$ cat src/rtl/dtlb_miss_walker.sv
// Store-side DTLB miss sequencer: dedup miss queue, one page walk at a time,
// TLB write then mex replay under bus_hold.
// Ports: clk/rst/except, miss_* (AGU miss in), req_*/resp_* (walker side),
// writeTlb_* and mex_*/bus_hold (to AGU), walk_fault* (fault report).
`ifndef dtlbData_width
`define dtlbData_width 64
`endif

module dtlb_miss_walker #(
  parameter int DEPTH   = 4,
  parameter int DATA_W  = `dtlbData_width,
  parameter int TIMEOUT = 255
) (
  input  logic              clk,
  input  logic              rst,
  input  logic              except,
  input  logic              miss_en,
  input  logic [43:0]       miss_addr,
  input  logic [20:0]       miss_proc,
  input  logic [3:0]        miss_attr,
  output logic              miss_drop,
  output logic              req_valid,
  input  logic              req_ready,
  output logic [51:0]       req_tag,
  input  logic              resp_valid,
  input  logic              resp_fault,
  input  logic [DATA_W-1:0] resp_data0,
  input  logic [DATA_W-1:0] resp_data1,
  input  logic [DATA_W-1:0] resp_data2,
  output logic [50:0]       writeTlb_IP,
  output logic              writeTlb_wen,
  output logic [DATA_W-1:0] writeTlb_data0,
  output logic [DATA_W-1:0] writeTlb_data1,
  output logic [DATA_W-1:0] writeTlb_data2,
  output logic [2:0]        writeTlb_force_way,
  output logic              writeTlb_force_way_en,
  output logic              mex_en,
  output logic [43:0]       mex_addr,
  output logic [3:0]        mex_attr,
  output logic              bus_hold,
  output logic              walk_fault,
  output logic [43:0]       walk_fault_addr
);

  localparam int AW = $clog2(DEPTH);

  typedef enum logic [2:0] {
    IDLE   = 3'd0,
    REQ    = 3'd1,
    WAIT   = 3'd2,
    WRITE  = 3'd3,
    REPLAY = 3'd4,
    FAULT  = 3'd5,
    DRAIN  = 3'd6
  } state_t;

  state_t state_q, state_d;

  logic [DEPTH-1:0]  q_valid;
  logic [51:0]       q_tag  [DEPTH];
  logic [43:0]       q_addr [DEPTH];
  logic [3:0]        q_attr [DEPTH];
  logic [AW-1:0]     head_q, tail_q;
  logic [AW:0]       count_q;
  logic [7:0]        cnt_q;
  logic [DATA_W-1:0] d0_q, d1_q, d2_q;
  logic              drop_q;

  logic [51:0] miss_tag;
  logic        hit, pop, full, push, drop, timed_out;

  assign miss_tag = {miss_proc, miss_addr[43:13]};

  // Match covers every live entry, including the head being walked.
  always_comb begin
    hit = 1'b0;
    for (int i = 0; i < DEPTH; i++) begin
      if (q_valid[i] && q_tag[i] == miss_tag) hit = 1'b1;
    end
  end

  assign pop       = (state_q == REPLAY) || (state_q == FAULT);
  assign full      = count_q == (AW+1)'(DEPTH);
  // A pop in the same cycle frees the slot a full queue needs.
  assign push      = miss_en & ~except & ~hit & (~full | pop);
  assign drop      = miss_en & ~except & ~hit & full & ~pop;
  assign timed_out = cnt_q == 8'(TIMEOUT);

  always_comb begin
    state_d = state_q;
    unique case (state_q)
      IDLE:   if (!except && count_q != '0) state_d = REQ;
      REQ: begin
        if (except)         state_d = IDLE;
        else if (req_ready) state_d = WAIT;
      end
      WAIT: begin
        if (except)          state_d = resp_valid ? IDLE : DRAIN;
        else if (resp_valid) state_d = resp_fault ? FAULT : WRITE;
        else if (timed_out)  state_d = FAULT;
      end
      WRITE:  state_d = except ? IDLE : REPLAY;
      REPLAY: state_d = IDLE;
      FAULT:  state_d = IDLE;
      DRAIN:  if (resp_valid || timed_out) state_d = IDLE;
      default: state_d = IDLE;
    endcase
  end

  always_ff @(posedge clk) begin
    if (rst) begin
      state_q <= IDLE;
      cnt_q   <= '0;
      drop_q  <= 1'b0;
      d0_q    <= '0;
      d1_q    <= '0;
      d2_q    <= '0;
    end else begin
      state_q <= state_d;
      drop_q  <= drop;
      // Counter restarts on every state change, so WAIT and DRAIN
      // each get a full timeout window.
      if (state_d != state_q)
        cnt_q <= '0;
      else if (state_q == WAIT || state_q == DRAIN)
        cnt_q <= cnt_q + 8'd1;
      else
        cnt_q <= '0;
      if (state_q == WAIT && resp_valid && !resp_fault) begin
        d0_q <= resp_data0;
        d1_q <= resp_data1;
        d2_q <= resp_data2;
      end
    end
  end

  always_ff @(posedge clk) begin
    if (rst) begin
      q_valid <= '0;
      head_q  <= '0;
      tail_q  <= '0;
      count_q <= '0;
      for (int i = 0; i < DEPTH; i++) begin
        q_tag[i]  <= '0;
        q_addr[i] <= '0;
        q_attr[i] <= '0;
      end
    end else if (except) begin
      q_valid <= '0;
      head_q  <= '0;
      tail_q  <= '0;
      count_q <= '0;
    end else begin
      if (pop) begin
        q_valid[head_q] <= 1'b0;
        head_q          <= head_q + 1'b1;
      end
      // Ordered after pop: on a full queue tail == head and the
      // new entry must win the valid bit.
      if (push) begin
        q_valid[tail_q] <= 1'b1;
        q_tag[tail_q]   <= miss_tag;
        q_addr[tail_q]  <= miss_addr;
        q_attr[tail_q]  <= miss_attr;
        tail_q          <= tail_q + 1'b1;
      end
      count_q <= count_q + {{AW{1'b0}}, push}
                         - {{AW{1'b0}}, pop};
    end
  end

  assign miss_drop             = drop_q;
  assign req_valid             = state_q == REQ;
  assign req_tag               = q_tag[head_q];
  assign writeTlb_wen          = state_q == WRITE;
  assign writeTlb_IP           = q_tag[head_q][51:1];
  assign writeTlb_data0        = d0_q;
  assign writeTlb_data1        = d1_q;
  assign writeTlb_data2        = d2_q;
  assign writeTlb_force_way    = 3'd0;
  assign writeTlb_force_way_en = 1'b0;
  assign mex_en                = state_q == REPLAY;
  assign mex_addr              = q_addr[head_q];
  assign mex_attr              = q_attr[head_q];
  assign bus_hold              = (state_q == WRITE) || (state_q == REPLAY);
  assign walk_fault            = state_q == FAULT;
  assign walk_fault_addr       = q_addr[head_q];

endmodule

$ cat config.mk
export PLATFORM = ihp-sg13g2
export DESIGN_NAME = dtlb_miss_walker
export DESIGN_NICKNAME = d
export VERILOG_FILES = /design/src/rtl/dtlb_miss_walker.sv
export SDC_FILE = /design/constraint.sdc
export NUM_CORES = 1
export LEC_CHECK = 0
export BUFFER_PORTS_ARGS = -buffer_cell sg13g2_buf_2
export CORE_MARGIN = 30
export CORE_UTILIZATION = 55
export DETAILED_ROUTE_END_ITERATION = 7
export GPL_ROUTABILITY_DRIVEN = 0
export PLACE_DENSITY = 0.82
export REMOVE_ABC_BUFFERS = 1
export SLEW_MARGIN = 10
export SYNTH_ARGS = -nofsm -noshare
export SYNTH_HDL_FRONTEND = slang
export SYNTH_SLANG_ARGS = --single-unit
$ cat constraint.sdc
create_clock -name clk -period 2.15 [get_ports clk]
set_input_delay 0.645 -clock clk [delete_from_list [all_inputs] [get_ports clk]]
set_output_delay 0.645 -clock clk [all_outputs]
set_load 0.005 [all_outputs]
# After elaboration in Yosys (flattened, before gate mapping)
# Memories as Yosys holds them, arrays and structs flattened. A register that Yosys moved wholly into a read port is not among the register bits.
# Index checks and enable logic that the tools add are counted.
# W data, S select, Z words.
# word_totals
mem_bits_rw,400
memories,3
output_inout_bits,397
ff_bits,215
input_bits,268
word_cells,115
# classes
n_lt_le_gt_ge,4
add_sub_neg,5
n_eq_ne,13
reduce_logical,22
n_mux,44
bitwise,14
# memory_table
memory,depth,width,read_ports,rd_clocked_by_memory_dff,wr,line_no,source
q_tag,4,52,5,1,4,60,logic [51:0] q_tag [DEPTH];
q_addr,4,44,1,1,4,61,logic [43:0] q_addr [DEPTH];
q_attr,4,4,1,1,4,62,logic [3:0] q_attr [DEPTH];
# op_table
op,count
$eq A52 B52 Y1,4
$mux W52,1
$reduce_or A52 Y1,1
$mux W44,1
$reduce_or A44 Y1,1
$mux W3,10
$mux W4,5
$mux W2,9
$mux W1,15
$pmux W3 S5,1
$eq A3 B3 Y1 const B,4
$logic_and A1 B1 Y1,9
$add A8 B1 Y8 const B,1
$eq A8 B8 Y1 const B,1
$eq A3 B2 Y1 const B,2
$lt A2 B3 Y1 const B,2
$and A1 B1 Y1,5
$not A1 Y1,5
$add A2 B1 Y2 const B,2
$and A4 B4 Y4,1
$demux W1 S2,2
$ge A2 B1 Y1 const B,2
$logic_or A1 B1 Y1,4
$not A4 Y4,1
12 further kinds,13

# Longest topological paths before layout
# Gate-level depths: netlist of run 1.
# An unclocked memory read counts as a cell.
# logic_depth
word_depth,16
depth_mapped,13
ltp_nobuf,8

# Least setup slack after synthesis of run 1
# OpenSTA, ideal clock, no wires.
# synth_timing
path_kind,input to register
start,in miss_proc[20]
end,mem q_addr[1][0]
cell_stages,12
setup_time_ps,126
n_path_buf,4
required_ps,2024
arrival_time_ps,1905
slack_ps,119
cell_sequence,buf_8 > xor2_1 > nor4_2 > nand4_1 > nor4_2 > a221oi_1 > buf_4 > nand4_1 > buf_8 > buf_16 > mux2_1 > nor2b_2
# synth_rtl
item,line_no,source
start: declaration,19,"input logic [20:0] miss_proc,"
end: declaration,61,

==> flow_metrics.tcl, run 1 <==
set metrics [dict create \
    path_class "in2reg" \
    ys_ff_latch 493 \
    drc_errors 0 \
    setup_viol 56 \
    timing.rr.start "q_tag[3][50]$_DFFE_PP_" \
    final_area_sq_um 62970 \
    syn_to_final_growth_pct 30.41 \
    io_pins 665 \
    fp.dieArea_sq_um 126900 \
    antenna_found_initial 0 \
    peakVddDrop_mv 9.491 \
    place_area_sq_um 57910 \
    rows 78 \
    h-tree-depth 4 \
    tightest_slew_ps 307.7 \
    dr_wl_metal3_mm 67.30 \
    cp-end-kind "flip-flop" \
    num_vias 23180 \
    synth_warnings 1 \
    dp_hpwl_mm 112.5 \
    layout_common_cells "buf_2, tiehi, dfrbpq_1" \
    power_density_nw_per_um2 354.5 \
    initialDrtViolationCount 1798 \
    final_util 0.7223 \
    ant_nets 0 \
    post-route-period-util 1.026 \
    fin_ws_ps -56.67 \
    die_w_um 356.3 \
    fmax_mhz 453.2 \
    clock_skew_ps 13.90 \
    cts_root_buf "buf_16" \
    netlist_area_sq_um 48280 \
    fp.dieH_um 356.3 \
    hp-class "reg2reg" \
    startpoint "miss_proc[19]" \
    cts_buffers 79 \
    status "complete, but fails checks" \
    fin_hold_ws_ps 294.8 \
    grt_max_degree 17 \
    cts_sinks 493 \
    required_ps 2330 \
    clock_latency_ps 330 \
    hold_viol 0 \
    fillers 3588 \
    nNetsFinal 4148 \
    clkSlewWorstSetupHoldPaths_ps 20 \
    hold_path_startpoint "writeTlb_data2[1]$_SDFFE_PP0P_" \
    path_max_fanout 8 \
    antenna_cells 0 \
    wirelength_metal2_mm 64.96 \
    cts_tree "built" \
    n_tap_cell 0 \
    violations "fanout limit, setup timing" \
    drive_gt1_frac 0.2600 \
    grt_overflow 0 \
    cp-start-kind "input port" \
    yosysUniqueCellTypes 37 \
    core_area_sq_um 87180 \
    critical_path_arrival_ps 2390 \
    clk_path_buf_depth 3 \
    first_pass_iters 5 \
    maxCapViolations 0 \
    syn_area_per_cell_sq_um 18.83 \
    viasPerCell 5.973 \
    grt_pass1_vias 22430 \
    rsz0062_at_grt "yes" \
    fin_crit_ps 2207 \
    layout_commonest_cell "buf_2" \
    grt_pass1_wl_mm 190.7 \
    leakagePower_nw 2025 \
    slew_headroom 0.8773 \
    multi_input_area_sq_um 19390 \
    pre_cts_slack_ps -620.1 \
    groute.usage.overall 0.1350 \
    synth_cells 2564 \
    drt-total-wl_mm 140.3 \
    synth_seq_area_share 0.5002 \
    wire_per_inst_um 36.16 \
    initial_utilization 0.5539 \
    dr_wl_metal4_mm 7.721 \
    portBuffers 660 \
    drv_fanout 1 \
    slew_viol_final 0 \
    ff_latch_area_sq_um 24150 \
]
[sequential cells by signal, indices dropped and copies added, names as in the netlist, named ones only]
signal / count
count_q: 3
cnt_q: 8
state_q: 3
writeTlb_data0: 64
writeTlb_data2: 64
head_q: 2
q_tag: 88
tail_q: 2
q_valid: 4
miss_drop: 1
writeTlb_data1: 64
q_addr: 172
q_attr: 16
[layout make-up]
class / instances / area share
Clock buffer: 82 / 0.05872
Inverter: 40 / 0.003486
Multi-Input combinational cell: 1655 / 0.3079
Sequential cell: 493 / 0.3836
Tie cell: 497 / 0.05728
Timing Repair Buffer: 1114 / 0.1890
[cell usage after synthesis, drive strengths merged]
cell type,count,share of area
tielo,1,0.00015
nand3b,208,0.055
a22oi,12,0.0027
nor2,27,0.0041
and2,5,0.00094
a21o,1,0.00026
mux4,69,0.054
mux2,72,0.027
tiehi,1,0.00015
dfrbpq,493,0.50
a221oi,7,0.0021
nor3,10,0.0019
buf,374,0.097
xnor2,29,0.0087
and4,1,0.00030
a21oi,208,0.039
or4,3,0.00090
xor2,157,0.047
nand4,26,0.0059
nand3,8,0.0015
nor2b,90,0.022
nand2b,63,0.012
o21ai,218,0.041
and3,1,0.00026
nand2,394,0.059
or2,1,0.00019
nor4,43,0.011
inv,40,0.0045
or3,2,0.00053
[stage by stage]
stage | TNS [ps] | instances | total power [mW]
2_1_floorplan | -1816230 | 2685 | 13.18
6_report | -951.2 | 3881 | 22.33
5_1_grt | -2957 | 3881 | 22.72
3_5_place_dp | -117710 | 3788 | 13.93
3_3_place_gp | -108840 | 3782 | 13.91
4_1_cts | 0 | 3872 | 22.20
[repair_timing]
item	in CTS	in global routing
gates resized for setup	17	94
endpoints found under the setup margin	258	303
pin swaps	8	36
hold buffers	0	0
setup buffers	2	13
[cells by family after synthesis]
group / after synthesis / share of synthesized area
simple gates: 882 / 0.1753
flops: 493 / 0.5002
compound gates: 446 / 0.08522
buf+inv: 414 / 0.1016
xor+xnor: 186 / 0.05592
mux: 141 / 0.08151
other cells: 2 / 0.0003006
[report_power, final]
group / switching [mW] / total, mW / internal, mW
clock: 2.88 / 8.39 / 5.51
combinational: 0.704 / 1.36 / 0.652
sequential: 0.0501 / 12.6 / 12.5
[path summary, 6_finish.rpt]
path              slack (ps)  depth (start not counted)                        endpoint
setup / recovery         -60                         14      q_tag[2][42]$_SDFFCE_PN0P_
setup reg to reg         150                         12      q_tag[2][42]$_SDFFCE_PN0P_
hold / removal           290                          2  writeTlb_data2[1]$_SDFFE_PP0P_
hold reg to reg          290                          2  writeTlb_data2[1]$_SDFFE_PP0P_
[worst max-delay path, cell delays in order]
cell,delay (ps)
buf_2,80
buf_8,80
xor2_1,130
nor4_1,270
nand4_1,200
nor4_2,170
a221oi_1,120
nand3_1,150
buf_8,120
buf_16,80
buf_16,70
buf_16,70
nand3b_1,110
o21ai_1,70
[routing by layer]
metal,share of wire,up-vias,GRT usage
Metal5,0.0025,-,0.0004284
Metal3,0.48,1004,0.2340
Metal4,0.055,28,0.007234
Metal2,0.46,10950,0.3053
Metal1,-,11200,-
Note: power is estimated with default switching activity, not from simulation.
==> run 2, diff against run 1 <==
- ABC_AREA: unset -> 1
- CAP_MARGIN: unset -> 0
- CORE_UTILIZATION: 55 -> 56
==> run 2 against run 1 <==
The flow still finishes with violations (fanout limit, setup timing). Global-route usage grew 1.8 points. Worst setup slack worse by 14 ps. First-iteration DRC count rose by 47%. Synthesized cell count grew 44%. Sequential power about the same. Largest cell class unchanged. Highest routed layer unchanged.
==> flow_metrics.tcl, run 2 <==
set metrics [dict create \
    status "complete, but fails checks" \
    violations "fanout limit, setup timing" \
    yosysTopAreaCellShare 0.4606 \
    grt_max_degree 17 \
    fin_crit_ps 2221 \
    grt_pass1_wl_mm 229.1 \
    leakagePower_nw 2001 \
    cts_sinks 493 \
    synthMuxAreaShare 0 \
    synth_warnings 1 \
    yosys.area.top_type "dfrbpq_1" \
    io_pins 665 \
    largest_reg_flops 172 \
    netlist_area_sq_um 52440 \
    synth_cells 3683 \
    viasPerCell 5.810 \
    n_tap_cell 0 \
    clock_skew_ps 10.43 \
    initialDrtViolationCount 2641 \
    setup_viol 28 \
    cp-start-kind "input port" \
    r2r_cells 21 \
    drv_fanout 1 \
    cts_root_buf "buf_16" \
    path_class "in2reg" \
    core_area_sq_um 92460 \
    ff_latch_area_sq_um 24160 \
    final_area_sq_um 68740 \
    yosys.area_share.simple 0.1892 \
    drc_errors 0 \
    groute.usage.overall 0.1533 \
    first_pass_iters 7 \
    path_max_fanout 8 \
    reg2reg_to "q_tag[0][30]$_SDFFCE_PN0P_" \
    critical_path_arrival_ps 2410 \
    h-tree-depth 4 \
    fin_ws_ps -70.56 \
    num_vias 30650 \
    clock_latency_ps 330 \
    layout_commonest_cell "nand2_1" \
    cp-end-kind "flip-flop" \
    grt_overflow 0 \
    cts_tree "built" \
    r2r_slack_ps 110 \
    hold_viol 0 \
    layout_common_cells "nand2_1, buf_2, o21ai_1" \
    syn_to_final_growth_pct 31.08 \
    multi_input_area_sq_um 20790 \
    pre_cts_slack_ps -766.6 \
    ant_nets 0 \
    synth_compound_area_frac 0.1752 \
    synth.area.top_cells "dfrbpq_1, nand2_1, o21ai_1" \
    maxCapViolations 0 \
    drive_gt1_frac 0.2144 \
    nNetsFinal 5542 \
    die_w_um 366.0 \
    cts_buffers 79 \
    slew_viol_final 0 \
    startpoint "miss_addr[30]" \
    power_density_nw_per_um2 326.4 \
    fin_cells 5275 \
    antenna_cells 0 \
    required_ps 2340 \
    synthXorXnorAreaFrac 0.02740 \
    rows 80 \
    top_regs "q_addr x172, q_tag x88" \
    fp.dieH_um 366.0 \
    synth_comb_area_leader "simple AND/OR/NAND/NOR gates" \
    dp_hpwl_mm 136.9 \
    tightest_slew_ps 341.9 \
    drt-total-wl_mm 165.8 \
    clk_path_buf_depth 3 \
    timing.rr.start "q_addr[3][31]$_DFFE_PP_" \
    yosysMostFrequentCell "nand2_1" \
    ys_ff_latch 493 \
    clkSlewWorstSetupHoldPaths_ps 20 \
    antenna_found_initial 0 \
    dp_cells 5156 \
    peakVddDrop_mv 11.21 \
    post-route-period-util 1.033 \
    fp.dieArea_sq_um 134000 \
    fmax_mhz 450.3 \
    grt_pass1_vias 28700 \
    top_register "q_addr" \
    place_area_sq_um 64020 \
    synth_seq_area_share 0.4606 \
    synth_flop_cell "dfrbpq_1" \
    hp-class "reg2reg" \
    yosysUniqueCellTypes 33 \
    portBuffers 660 \
    final_util 0.7434 \
    fillers 4087 \
    syn_area_per_cell_sq_um 14.24 \
    slew_headroom 0.8636 \
    synth_commonest_cells "nand2_1, o21ai_1, dfrbpq_1, a21oi_1, inv_1" \
    wire_per_inst_um 31.43 \
    initial_utilization 0.5672 \
    crit_path_end "q_tag[0][30]$_SDFFCE_PN0P_" \
]
## run 2: cell count changes in the layout (fill, tap and decap cells not counted), sizes merged, moves of 50 or more
cell,before,now
nor2b,90,40
mux2,72,0
nand3b,208,5
inv,40,366
nand2,394,844
buf,1196,1526
mux4,69,0
a21oi,208,369
a22oi,12,80
nor2,27,275
xor2,157,44
o21ai,218,545
## run 2: final cells by class
| cell class | count | share of cell area |
|---|---|---|
| clock buffer | 82 | 0.05379 |
| inverter | 366 | 0.03424 |
| multi-input combinational | 2393 | 0.3024 |
| sequential | 493 | 0.3514 |
| tie | 497 | 0.05247 |
| timing repair buffer | 1444 | 0.2057 |
## run 2: per-stage QoR
step           setup TNS, ps  hold slack (ps)  power, mW
2_1_floorplan       -1768530            245.6      13.25
3_3_place_gp          -82450            260.4      14.05
3_5_place_dp         -108050            264.5      14.07
4_1_cts               -2.524            277.9      22.33
5_1_grt                -1581            294.5      22.88
6_report              -414.7            273.6      22.44
## run 2: metal layers
layer,GRT usage,share of wire,wire length [um],vias up
Metal1,-,-,-,14740
Metal2,0.3704,0.48,79370,13850
Metal3,0.2390,0.42,69490,1936
Metal4,0.01344,0.089,14690,128
Metal5,0.003725,0.014,2267,-
## run 2: power by group
part	internal, mW	total [mW]	switching, mW
registers	12.5	12.6	0.0500
logic	0.648	1.54	0.894
clock network	5.51	8.33	2.82
total	18.7	22.4	3.76
## run 2: worst min-delay path by stage
stage / start / to / cells past startpoint / slack [ps]
floorplan: cnt_q[0]$_SDFF_PP0_ / cnt_q[0]$_SDFF_PP0_ / 1 / 250
global placement: cnt_q[0]$_SDFF_PP0_ / cnt_q[0]$_SDFF_PP0_ / 1 / 260
detailed placement: cnt_q[0]$_SDFF_PP0_ / cnt_q[0]$_SDFF_PP0_ / 1 / 260
CTS: cnt_q[0]$_SDFF_PP0_ / cnt_q[0]$_SDFF_PP0_ / 1 / 280
global route: writeTlb_data1[3]$_SDFFE_PP0P_ / writeTlb_data1[3]$_SDFFE_PP0P_ / 2 / 290
finish: cnt_q[0]$_SDFF_PP0_ / cnt_q[0]$_SDFF_PP0_ / 1 / 270
## run 2: critical path, stage by stage
cell,delay (ps)
buf_4,100
buf_1,80
xnor2_1,150
nand3_1,180
nor3_2,120
nand2_1,80
nor2b_1,80
nand2_2,70
nand2_2,40
nor2_2,50
nand2_2,70
inv_4,40
nand2b_2,50
nor2_2,60
nor2_2,120
buf_8,140
buf_16,90
buf_1,90
nand2_1,70
o21ai_1,60
## run 2: kinds of logic after synthesis
family	Yosys count
xor+xnor	99
flops	493
compound gates	996
other cells	2
simple gates	1298
buf+inv	795
## run 2: repair_timing
item / 4_1_cts / 5_1_grt
resized for setup: 19 / 119
pin swaps: 11 / 57
hold buffers: 0 / 0
endpoints found under the setup margin: 200 / 416
setup buffers: 10 / 31
==> run 3, diff against run 2 <==
- CORE_UTILIZATION: 56 -> 30
- PLACE_DENSITY: 0.82 -> unset
==> run 3 against run 2 <==
The flow still finishes with violations (fanout limit, setup timing). Critical path depth unchanged. Flip-flop and latch count unchanged. Critical path type unchanged. Largest power group unchanged. Register-to-register slack improved by 60 ps. Hold slack got worse by 6.5 ps. Via count decreased by 4.2%. Maximum frequency increased by 1.8%. Worst setup slack improved by 39 ps. Combinational power about the same. Sequential share of layout area decreased by 0.31 points.
==> flow_metrics.tcl, run 3 (synthesis results as in run 2) <==
set metrics [dict create \
    status "complete, but fails checks" \
    violations "fanout limit, setup timing" \
    clock_latency_ps 340 \
    dr_wl_metal4_mm 9.517 \
    hold_viol 0 \
    hp-class "reg2reg" \
    path_max_fanout 6 \
    grt_pass1_vias 28770 \
    fp.dieH_um 478.1 \
    grt_pass1_wl_mm 240.4 \
    critical_path_arrival_ps 2370 \
    max_stage_delay_ps 220 \
    drive_gt1_frac 0.2199 \
    grt_overflow 0 \
    tightest_slew_ps 301.5 \
    top_register "q_addr" \
    clkSlewWorstSetupHoldPaths_ps 30 \
    clock_skew_ps 20.84 \
    antenna_cells 0 \
    drt-total-wl_mm 176.2 \
    path_class "in2reg" \
    setup_viol 12 \
    post-route-period-util 1.015 \
    r2r_slack_ps 170 \
    rsz0062_at_grt "yes" \
    drc_errors 0 \
    postCtsHoldBufs 0 \
    fin_ws_ps -31.24 \
    io_pins 665 \
    dr_wl_metal3_mm 84.44 \
    cts_buffers 79 \
    fp.dieArea_sq_um 228600 \
    initialDrtViolationCount 1995 \
    leakagePower_nw 6893 \
    cp-start-kind "input port" \
    nNetsFinal 5569 \
    antenna_found_initial 2 \
    maxCapViolations 0 \
    num_vias 29370 \
    wire_per_inst_um 33.24 \
    layout_common_cells "nand2_1, buf_2, o21ai_1" \
    clk_path_buf_depth 3 \
    cts_tree "built" \
    path_cells "buf_2 -> xnor2_1 -> nor2b_2 -> nand2_1 -> nor2_2 -> nand2_1 -> nor2_1 -> nand2_1 -> nand3_1 -> nor2_2 -> nand2_2 -> inv_4 -> nand2_2 -> nor2_2 -> nor2_2 -> buf_8 -> buf_16 -> buf_2 -> nand2_1 -> o21ai_1" \
    slew_viol_final 0 \
    p_total_mw 22.58 \
    groute.usage.overall 0.09563 \
    n_tap_cell 0 \
    grt_max_degree 17 \
    drv_fanout 1 \
    power_density_nw_per_um2 325.6 \
    place_area_sq_um 64260 \
    slowest_stage "nor2b_2" \
    layout_commonest_cell "nand2_1" \
    fmax_mhz 458.5 \
    h-tree-depth 4 \
    core_area_sq_um 173600 \
    wirelength_metal2_mm 82.14 \
    portBuffers 660 \
    slew_headroom 0.8797 \
    initial_utilization 0.3020 \
    ant_nets 0 \
    die_w_um 478.1 \
    required_ps 2340 \
    cts_root_buf "buf_16" \
    peakVddDrop_mv 8.713 \
    dp_hpwl_mm 150.2 \
    first_pass_iters 6 \
    viasPerCell 5.539 \
    fin_crit_ps 2181 \
    final_area_sq_um 69350 \
    cts_sinks 493 \
    final_util 0.3994 \
    syn_to_final_growth_pct 32.24 \
    top_regs "q_addr x172, q_tag x88" \
    cp-end-kind "flip-flop" \
    largest_reg_flops 172 \
    rows 110 \
]
## run 3: report_power, final
group          switching, mW  internal [mW]
Sequential            0.0492           12.5
Combinational          0.906          0.643
Clock                   2.95           5.51
## run 3: critical path: cells and delay by family
family / cells / cell delay [ps]
XOR/XNOR: 1 / 160
buffers and inverters: 5 / 450
AND/OR/NAND/NOR: 13 / 1070
AO/OA/AOI/OAI: 1 / 50
## run 3: stage by stage
step	setup TNS (ps)	hold slack [ps]	setup WS, ps	std cells
6_report	-144.3	267.1	-31.24	5302
5_1_grt	-733.2	290.7	-34.03	5302
4_1_cts	-36.14	268.0	-6.175	5257
3_5_place_dp	-108040	261.6	-466.6	5168
3_3_place_gp	-105710	259.3	-444.7	5168
2_1_floorplan	-1768530	245.6	-4563	3749
## run 3: path summary, 6_finish.rpt
kind / from / endpoint / depth (start not counted)
min reg2reg: cnt_q[0]$_SDFF_PP0_ / cnt_q[0]$_SDFF_PP0_ / 1
max reg2reg: q_tag[0][47]$_SDFFCE_PN0P_ / q_addr[3][35]$_DFFE_PP_ / 19
max: miss_proc[16] / q_addr[3][35]$_DFFE_PP_ / 20
min: cnt_q[0]$_SDFF_PP0_ / cnt_q[0]$_SDFF_PP0_ / 1
## run 3: final cells by class
cell class              instances  area [sq um]
inverters                     366          2353
flip-flops and latches        493         24160
fillers                     11110        104300
clock buffers                  82          3698
repair buffers               1471         14780
tie cells                     497          3607
multi-input cells            2393         20750
## run 3: per-layer routing
layer,vias up,global-route usage,part of all wire
Metal2,13460,0.2125,0.47
Metal1,14770,-,-
Metal5,-,0,0.00076
Metal4,14,0.004596,0.054
Metal3,1119,0.1694,0.48
## run 3: what timing repair did
item | 4_1_cts | 5_1_grt
pin swaps | 17 | 71
setup buffers | 8 | 45
setup endpoints to repair | 251 | 448
gates resized for setup | 29 | 137
